[src/rtl/rr_requester.sv]
// Requester-side agent for a 4-way round-robin arbiter: queues local words,
// requests the bus, drives one word per grant, and flags starvation / bad grants.
module rr_requester #(
    parameter int DATA_W  = 8,
    parameter int DEPTH   = 4,
    parameter int TIMEOUT = 15
) (
    input  logic                     clk,
    input  logic                     rst_n,
    input  logic                     push_valid,
    input  logic [DATA_W-1:0]        push_data,
    output logic                     push_ready,
    output logic                     req,
    input  logic                     gnt,
    output logic                     bus_valid,
    output logic [DATA_W-1:0]        bus_data,
    output logic [$clog2(DEPTH):0]   count,
    output logic                     starve,
    output logic                     err_gnt,
    input  logic                     clr_flags
);

    localparam int PTR_W  = $clog2(DEPTH);
    localparam int CNT_W  = PTR_W + 1;
    localparam int WAIT_W = $clog2(TIMEOUT + 1);

    localparam logic [CNT_W-1:0]  DEPTH_C     = CNT_W'(DEPTH);
    localparam logic [WAIT_W-1:0] TIMEOUT_C   = WAIT_W'(TIMEOUT);
    localparam logic [WAIT_W-1:0] TIMEOUT_M1  = WAIT_W'(TIMEOUT - 1);

    logic [DATA_W-1:0] r_mem [DEPTH];
    logic [PTR_W-1:0]  r_rd_ptr;
    logic [PTR_W-1:0]  r_wr_ptr;
    logic [CNT_W-1:0]  r_count;
    logic [WAIT_W-1:0] r_wait;
    logic              r_starve;
    logic              r_err_gnt;

    logic              w_push;
    logic              w_pop;
    logic              w_req;
    logic              w_push_ready;
    logic [CNT_W-1:0]  w_count_nxt;
    logic [WAIT_W-1:0] w_wait_nxt;
    logic              w_starve_set;
    logic              w_err_set;

    // A grant for the last word drops req in that same cycle so the arbiter
    // never issues a second grant for a word already on the bus.
    assign w_push_ready = (r_count < DEPTH_C);
    assign w_req        = (r_count > {{(CNT_W-1){1'b0}}, gnt});
    assign w_pop        = gnt & (r_count != {CNT_W{1'b0}});
    assign w_push       = push_valid & w_push_ready;
    assign w_err_set    = gnt & (r_count == {CNT_W{1'b0}});

    assign push_ready = w_push_ready;
    assign req        = w_req;
    assign bus_valid  = w_pop;
    assign bus_data   = w_pop ? r_mem[r_rd_ptr] : {DATA_W{1'b0}};
    assign count      = r_count;
    assign starve     = r_starve;
    assign err_gnt    = r_err_gnt;

    // Occupancy next-state from push/pop combination.
    always_comb begin
        w_count_nxt = r_count;
        case ({w_push, w_pop})
            2'b10:   w_count_nxt = r_count + CNT_W'(1);
            2'b01:   w_count_nxt = r_count - CNT_W'(1);
            default: w_count_nxt = r_count;
        endcase
    end

    // Wait counter next-state and starvation set condition.
    always_comb begin
        w_wait_nxt   = {WAIT_W{1'b0}};
        w_starve_set = 1'b0;
        if (w_req && !gnt) begin
            if (r_wait == TIMEOUT_C) begin
                w_wait_nxt = TIMEOUT_C;
            end else begin
                w_wait_nxt = r_wait + WAIT_W'(1);
            end
            w_starve_set = (r_wait == TIMEOUT_M1);
        end else begin
            w_wait_nxt   = {WAIT_W{1'b0}};
            w_starve_set = 1'b0;
        end
    end

    // FIFO storage; cleared on reset so a stale word can never reach the bus.
    always_ff @(posedge clk or negedge rst_n) begin
        if (!rst_n) begin
            for (int i = 0; i < DEPTH; i++) begin
                r_mem[i] <= {DATA_W{1'b0}};
            end
        end else if (w_push) begin
            r_mem[r_wr_ptr] <= push_data;
        end
    end

    // Pointers and occupancy; pointers wrap naturally since DEPTH is a power of 2.
    always_ff @(posedge clk or negedge rst_n) begin
        if (!rst_n) begin
            r_rd_ptr <= {PTR_W{1'b0}};
            r_wr_ptr <= {PTR_W{1'b0}};
            r_count  <= {CNT_W{1'b0}};
        end else begin
            if (w_push) begin
                r_wr_ptr <= r_wr_ptr + PTR_W'(1);
            end
            if (w_pop) begin
                r_rd_ptr <= r_rd_ptr + PTR_W'(1);
            end
            r_count <= w_count_nxt;
        end
    end

    // Ungranted-request wait counter.
    always_ff @(posedge clk or negedge rst_n) begin
        if (!rst_n) begin
            r_wait <= {WAIT_W{1'b0}};
        end else begin
            r_wait <= w_wait_nxt;
        end
    end

    // Sticky flags; a set condition outranks a coincident clear.
    always_ff @(posedge clk or negedge rst_n) begin
        if (!rst_n) begin
            r_starve  <= 1'b0;
            r_err_gnt <= 1'b0;
        end else begin
            if (w_starve_set) begin
                r_starve <= 1'b1;
            end else if (clr_flags) begin
                r_starve <= 1'b0;
            end else begin
                r_starve <= r_starve;
            end
            if (w_err_set) begin
                r_err_gnt <= 1'b1;
            end else if (clr_flags) begin
                r_err_gnt <= 1'b0;
            end else begin
                r_err_gnt <= r_err_gnt;
            end
        end
    end

endmodule

[config.mk]
export PLATFORM = ihp-sg13g2
export DESIGN_NAME = rr_requester
export DESIGN_NICKNAME = d
export VERILOG_FILES = /design/src/rtl/rr_requester.sv
export SDC_FILE = /design/constraint.sdc
export NUM_CORES = 1
export LEC_CHECK = 0
export BUFFER_PORTS_ARGS = -buffer_cell sg13g2_buf_2
export CORE_MARGIN = 25
export CORE_UTILIZATION = 45
export DETAILED_ROUTE_END_ITERATION = 10
export PLACE_DENSITY = 0.66
export SLEW_MARGIN = 20
export SYNTH_ARGS = -nofsm -noshare
export SYNTH_HDL_FRONTEND = slang
export SYNTH_SLANG_ARGS = --single-unit
[constraint.sdc]
create_clock -name clk -period 1.3 [get_ports clk]
set_input_delay 0.13 -clock clk [delete_from_list [all_inputs] [get_ports clk]]
set_output_delay 0.13 -clock clk [all_outputs]
set_load 0.01 [all_outputs]
# --- Yosys cells after proc, flatten, opt, wreduce, memory -nomap -nowiden ---
# Index checks and enable logic that the tools add are counted.
word_totals:
  register_bits: 45
  latchBits: 0
  mem_bits_rw: 0
  rom_bits: 0
  input_bits: 13
  out_inout_bits: 16
  word_cells: 51
  memories: 0
op_classes:
  addsub: 5
  multipliers: 0
  div: 0
  n_lt_le_gt_ge: 5
  n_eq_ne: 4
  shifts: 0
  muxes: 14
  bitwise_logic: 5
  reduce_logical: 8
op_table:
  columns: ["operator", "count"]
  rows:
  - ["32-bit bitwise mux", 1]
  - ["8-bit 2-to-1 mux", 4]
  - ["8-bit binary-select mux with 2-bit select", 1]
  - ["8-bit demux with 2-bit select", 1]
  - ["4-bit equality test (second input constant)", 2]
  - ["4-bit 2-to-1 mux", 2]
  - ["3-bit >= comparator (second input constant)", 2]
  - ["2-bit NOT with 3-bit output", 2]
  - ["3-bit one-hot mux with 2 select lines", 1]
  - ["2-bit nonzero test", 3]
  - ["2-bit by 1-bit adder with 2-bit output (second input constant)", 2]
  - ["4-bit by 1-bit adder with 4-bit output (second input constant)", 1]
  - ["1-bit 2-to-1 mux", 4]
  - ["3-bit by 1-bit adder with 3-bit output (second input constant)", 1]
  - ["1-bit bitwise AND", 3]
  - ["3-bit by 1-bit > comparator with 1-bit output", 1]
  - ["3-bit zero test", 1]
  - ["3-bit by 1-bit < comparator with 1-bit output (second input constant)", 1]
  - ["3-bit < comparator (second input constant)", 1]
  - ["3-bit nonzero test", 1]
  - ["3-bit by 1-bit subtractor with 3-bit output (second input constant)", 1]
  - ["2-bit by 1-bit equality test with 1-bit output (second input constant)", 1]
  - ["2-bit equality test (second input constant)", 1]
  - ["1-bit logical AND", 2]
  - ["1-bit zero test", 1]

# --- Longest topological paths before layout ---
# Gate-level depths: netlist (run 1).
depth:
  ltp_word: 6
  ltp_mapped: 4
  ltp_nobuf: 4

# --- Least setup slack after synthesis (run 1) ---
# No wires, ideal clock.
synth_path:
  path_type: "register to register"
  startpoint: "reg r_count[2] (netlist: count[2])"
  endpoint: "reg r_mem[10] in the netlist's numbering"
  setup_ps: 122
  arrival_time_ps: 860
  required_time_ps: 1178
  setup_slack_ps: 318
  stages_incl_launch_ff: 4
  path_buffers: 0
  synth_period_minus_slack_ps: 982
  cell_sequence: "dfrbpq_1 nand2b_2 nor3_2 mux2_1"
synth_between:
  elab_chain_len: 2
synth_rtl:
  columns: ["element", "line_no", "rtl"]
  rows:
  - ["from (decl)", "34", "logic [CNT_W-1:0] r_count;"]
  - ["from (signal assigned)", "107", "r_count <= {CNT_W{1'b0}};"]
  - ["from (signal assigned)", "115", "r_count <= w_count_nxt;"]
  - ["3-bit < comparator", "50", "assign w_push_ready = (r_count < DEPTH_C);"]
  - ["1-bit bitwise AND", "53", "assign w_push = push_valid & w_push_ready;"]
  - ["to (signal, indexed assignment)", "95", "r_mem[i] <= {DATA_W{1'b0}};"]
  - ["to (signal, indexed assignment)", "98", "r_mem[r_wr_ptr] <= push_data;"]
  - ["to (decl)", "31", "logic [DATA_W-1:0] r_mem [DEPTH];"]
# Every way passes these cells.
# A chain may end at the register's enable or synchronous reset.

# --- Final worst setup path (run 1) ---
layout_path:
  startpoint: "reg r_rd_ptr[0]"
  endpoint: "out bus_data[0]"
layout_between:
  elab_chain_len: 5
layout_rtl:
  columns: ["element", "line_no", "rtl"]
  rows:
  - ["from (decl)", "32", "logic [PTR_W-1:0] r_rd_ptr;"]
  - ["from (signal assigned)", "105", "r_rd_ptr <= {PTR_W{1'b0}};"]
  - ["from (signal assigned)", "113", "r_rd_ptr <= r_rd_ptr + PTR_W'(1);"]
  - ["2-bit NOT with 3-bit output (not written as such)", "59", "assign bus_data = w_pop ? r_mem[r_rd_ptr] : {DATA_W{1'b0}};"]
  - ["8-bit binary-select mux with 2-bit select", "59", null]
  - ["8-bit 2-to-1 mux (not written as such) (2 in series)", "59", null]
  - ["8-bit 2-to-1 mux", "59", null]
  - ["to (decl)", "16", "output logic [DATA_W-1:0] bus_data,"]
# Every way passes these cells. The select of a mux whose other input is x is not followed.

==> flow_summary.yaml, run 1 <==
run_status:
  status: "complete, no violations"
clock_network:
  root_buffer: "buf_4"
  numCtsBuffers: 9
  insertion_delay_ps: 230
  cts_tree: "done"
  cts.htree.levels: 3
  cts.path.max_buffers: 2
  cts_sinks: 45
  clk_pin_slew_worst_paths_ps: 50
cells_and_area:
  drive_above_1_share: 0.251
  syn_to_final_growth_pct: 14.1
  final_util: 0.539
  final_nets: 215
  instances_no_fill: 203
  multi_input_area_sq_mm: 0.00145
  num_antenna_cells: 0
  fill_cells: 413
  final-seq-area_sq_mm: 0.00221
hold_path:
  hold_path_class: "in2reg"
  holdCritStartpoint: "clr_flags"
  hold_depth: 3
power:
  ir_drop_uv: 5790
  pwr-share-comb: 0.285
  power_mw: 5.08
  pwr-share-clk: 0.112
  p_per_area_mw_per_mm2: 1200
  p_int_mw: 3.94
  p_switching_mw: 1.13
  swShare: 0.223
  p_seq_frac: 0.603
  power_leakage_nw: 253
synth:
  syn_area_per_cell_sq_um: 24.9
  synth-xor-area-share: 0.0235
  yosysSeqAreaShare: 0.594
  synth_area_leader_cell: "dfrbpq_1"
  synthesis.nets: 162
  synth_compound_area_frac: 0.0333
  synth_area_leaders: "dfrbpq_1, mux2_1, mux4_1"
  synth_simple_gate_area_frac: 0.0900
  syn-cell-area_sq_mm: 0.00371
  synthCells: 149
  synthMuxAreaShare: 0.244
  yosysWarnings: 1
  yosys.area.top_type_share: 0.594
  synth_comb_area_leader: "multiplexers"
  ys_seq_elements: 45
  synth_cell_types: 24
placed_design:
  io_buffers: 28
  hpwl_mm: 4.59
  gp_congestion: 0.477
  placed_cells: 191
die:
  std_cell_rows: 23
  die_h_um: 141
  nWellTaps: 0
  coreArea_sq_mm: 0.00785
  start_util: 0.473
  die_w_um: 141
  io_pins: 29
  die_area_sq_mm: 0.0198
timing:
  clock.fmax_mhz: 853
  setup_viol: 0
  skew_ps: 4.79
  drv_slew: 0
  relSlewSlack: 0.888
  worst_pin_slew_ps: 281
  fanout_violations: 0
  hold_viol: 0
  rsz0062_at_grt: "no"
  min_period_over_period: 0.901
  min_period_ps: 1170
  timing.setup.tns_ps: 0
global_route:
  overflow: 0
  antenna_found_initial: 0
  grt_use_total: 0.0443
  grt_pass1_wl_mm: 9.48
  use_metal3: 0.0699
  grt_max_degree: 9
  grt_pass1_vias: 1427
  grt_busiest_layer: "Metal2"
  grt_use_metal4: 0
  gr-usage-metal2: 0.112
route:
  drtPass1Iterations: 4
  ant_nets: 0
  drt-wirelength-per-cell_um: 30.0
  finalWirelength_mm: 6.08
  vias: 1306
  vias_per_cell: 6.43
  route.detailed.drc: 0
  drt-initial-drc-count: 84
setup_path:
  cp.required_ps: 1170
  crit_start: "r_rd_ptr[0]$_DFFE_PN0P_"
  cp.depth: 4
  cp_max_fo: 6
  r2r-start: "count[2]$_DFFE_PN0P_"
  path_buf_inv: 2
  endpoint_kind: "output port"
  critical_path.top_delay_family: "flip-flops"
  crit_type: "reg2out"
  slowest_delay_ps: 250
  cp_data_arrival_time_ps: 1040
  reg2reg_depth: 4
  path_cells: "buf_4 > mux4_1 > and2_1 > buf_2"
  critPathLaunchType: "flop"
  slowest_stage: "dfrbpq_2"
run:
  drv_cap: 0
stage by stage:
stage	setup WS, ps	cell area [sq um]	hold WS (ps)
2_1_floorplan	318	3710	227
3_3_place_gp	225	4070	277
3_5_place_dp	235	4070	284
4_1_cts	28.2	4220	89.4
5_1_grt	59.8	4230	81.3
6_report	128	4230	96.0
synthesized netlist by cell type:
master    number
a21o_1         1
and2_1         8
nor2b_1        4
mux2_1        33
nor2_2         2
buf_1          2
nand2b_1       3
dfrbpq_1      45
a22oi_1        1
buf_2          1
a21oi_1        6
xor2_1         1
nand2_1        3
nor3_1         5
or2_1          2
nand2b_2       1
o21ai_1        5
mux4_1         8
nand2_2        1
inv_1          6
nor3_2         2
nand3_1        2
xnor2_1        5
nor2_1         2
worst register-to-register path, stage by stage (launching register included):
cell and delay [ps]:
dfrbpq_1 220, nor2b_1 130, nand2_2 110, nor2_2 250
mux2_1 220
logic make-up after synthesis:
logic type,Yosys count
AND/OR/NAND/NOR,35
multiplexers,41
XOR/XNOR,6
flip-flops,45
buffers and inverters,9
AO/OA/AOI/OAI,13
final timing paths:
check	to	slack, ps
min	err_gnt$_DFFE_PN0P_	100
min in group asynchronous	r_mem[2]$_DFFE_PN0P_	150
max in group asynchronous	r_mem[21]$_DFFE_PN0P_	730
max reg2reg	r_mem[5]$_DFFE_PN0P_	250
max	bus_data[0]	130
min reg2reg	err_gnt$_DFFE_PN0P_	300
registers in the layout (all words and copies together), names as in the netlist:
register  count
starve        1
r_mem        32
r_wr_ptr      2
err_gnt       1
count         3
r_wait        4
r_rd_ptr      2
final cells by class:
cell class / instances / share of cell area
timing repair buffer: 45 / 0.0931
clock buffer: 9 / 0.0309
inverter: 6 / 0.00772
multi-input combinational: 95 / 0.343
sequential: 45 / 0.521
clock inverter: 3 / 0.00386
power by group through the flow:
stage | Combinational [mW] | Clock (mW) | Sequential [mW]
finish | 1.45 | 0.567 | 3.06
global route | 1.57 | 0.635 | 3.12
CTS | 1.46 | 0.576 | 3.07
detailed placement | 1.45 | 0 | 3.09
global placement | 1.43 | 0 | 3.06
floorplan | 1.09 | 0 | 2.97
timing repair:
action,in CTS,in global routing
endpoints found under the setup margin,1,7
setup buffers,0,0
hold buffers,0,0
gates resized for setup,1,4
pin swaps,0,0
routing by layer:
| layer | share of wire | vias to the layer above | wire [um] |
|---|---|---|---|
| Metal2 | 0.56 | 619 | 3400 |
| Metal3 | 0.44 | 4 | 2670 |
| Metal1 | - | 683 | - |
| Metal4 | 0.0015 | 0 | 9 |
| Metal5 | 0 | - | 0 |
cell usage in the layout (no fill, tap or decap), types with 6 or more instances in the layout:
cell	instances
mux4_1	8
and2_1	8
buf_4	10
dfrbpq_1	44
buf_2	33
buf_1	11
a21oi_1	6
mux2_1	33
inv_1	9
No activity file was read; power rests on OpenSTA's default activity.
==> inputs of run 2 (changes only) <==
- CTS_BUF_LIST: default -> sg13g2_buf_16
- SLEW_MARGIN: 20 -> default
==> run 2 against run 1 <==
Net effect: setup slack got worse by 17 ps; global-route usage increased by 0.14 points; critical path type unchanged; via count is 1.3% higher; clock power grew to 2.5 times the previous value; hold slack gained 72 ps; flip-flop and latch count stayed put; die area is the same.
==> flow_summary.yaml, run 2 (synthesized netlist as in run 1, its figures left out) <==
run_status:
  status: "complete, no violations"
route:
  drt-wirelength-per-cell_um: 30.1
  drt-initial-drc-count: 77
  route.detailed.drc: 0
  vias: 1323
  drtPass1Iterations: 4
  vias_per_cell: 6.52
  ant_nets: 0
  finalWirelength_mm: 6.12
timing:
  rsz0062_at_grt: "no"
  min_period_over_period: 0.915
  skew_ps: 2.51
  hold_viol: 0
  drv_slew: 0
  setup_viol: 0
  relSlewSlack: 0.890
  fanout_violations: 0
  worst_pin_slew_ps: 275
  min_period_ps: 1190
  timing.setup.tns_ps: 0
  clock.fmax_mhz: 841
clock_network:
  cts_sinks: 45
  cts.path.max_buffers: 2
  clk_pin_slew_worst_paths_ps: 20
  cts.htree.levels: 3
  root_buffer: "buf_16"
  numCtsBuffers: 9
  cts_hold_buffers: 0
  post_cts_resized: 0
  insertion_delay_ps: 160
  cts_setup_buffers: 0
  cts_tree: "done"
placed_design:
  hpwl_mm: 4.59
  placed_cells: 191
  io_buffers: 28
  gp_congestion: 0.477
setup_path:
  r2r-start: "count[2]$_DFFE_PN0P_"
  critPathLaunchType: "flop"
  cp.required_ps: 1170
  cp_max_fo: 6
  endpoint_kind: "output port"
  ff2ff_setup_slack_ps: 260
  timing.rr.end: "r_mem[20]$_DFFE_PN0P_"
  crit_type: "reg2out"
  setup.worst_path.end: "bus_data[5]"
  reg2reg_depth: 4
  crit_start: "r_rd_ptr[0]$_DFFE_PN0P_"
  cp_data_arrival_time_ps: 1060
cells_and_area:
  final_nets: 215
  instances_no_fill: 203
  final_cell_mix: "dfrbpq_1, mux2_1, buf_2, buf_1"
  syn_to_final_growth_pct: 21.3
  layout_commonest_cell: "dfrbpq_1"
  multi_input_area_sq_mm: 0.00145
  fill_cells: 393
  top_register: "r_mem"
  largest_reg_flops: 32
  num_antenna_cells: 0
  drive_above_1_share: 0.232
  final-seq-area_sq_mm: 0.00220
run:
  drv_cap: 0
global_route:
  grt_use_total: 0.0457
  grt_pass1_vias: 1430
  grt_max_degree: 9
  overflow: 0
  antenna_found_initial: 0
  grt_pass1_wl_mm: 9.64
hold_path:
  holdCritStartpoint: "clr_flags"
  hold_path_class: "in2reg"
die:
  coreArea_sq_mm: 0.00785
  std_cell_rows: 23
  io_pins: 29
  die_h_um: 141
  die_w_um: 141
  start_util: 0.473
  die_area_sq_mm: 0.0198
  nWellTaps: 0
power:
  p_per_area_mw_per_mm2: 1320
  ir_drop_uv: 14200
  power_leakage_nw: 245
==> run 2: worst min-delay path by stage <==
stage | end | slack, ps | cells after the start
after floorplan | count[0]$_DFFE_PN0P_ | 230 | 0
after global routing | err_gnt$_DFFE_PN0P_ | 160 | 3
after detailed placement | starve$_DFFE_PN0P_ | 280 | 2
after CTS | err_gnt$_DFFE_PN0P_ | 150 | 3
after global placement | err_gnt$_DFFE_PN0P_ | 280 | 2
final | err_gnt$_DFFE_PN0P_ | 170 | 3
==> run 2: layer usage <==
layer	vias up	global-route usage	wire [um]
Metal5	-	0	0
Metal4	0	0	50
Metal3	14	0.0726	2720
Metal2	624	0.115	3350
Metal1	685	-	-
==> run 2: report_power, final <==
group          internal [mW]  switching, mW  total (mW)
sequential              2.76          0.305        3.07
clock                   1.01          0.420        1.43
combinational          0.921          0.524        1.45
==> run 2: layout make-up <==
type	count	area share
sequential	45	0.490
multi-input combinational	95	0.322
clock buffer	9	0.0907
timing repair buffer	45	0.0867
inverter	6	0.00726
clock inverter	3	0.00363
==> run 2: critical path: stages, from the launching register on <==
cell      delay [ps]
dfrbpq_1         290
buf_4            200
mux4_1           240
and2_1            80
buf_2             80
==> run 2: per-stage QoR <==
stage | hold slack, ps | util | instance area [sq um] | worst slack (ps) | power [mW]
after floorplan | 227 | - | 3710 | 318 | 4.06
after CTS | 155 | 0.573 | 4490 | 58.8 | 5.99
after global routing | 159 | 0.574 | 4500 | 27.5 | 6.22
after global placement | 277 | 0.519 | 4070 | 225 | 4.49
after detailed placement | 284 | 0.519 | 4070 | 235 | 4.54
final | 168 | 0.574 | 4500 | 111 | 5.95
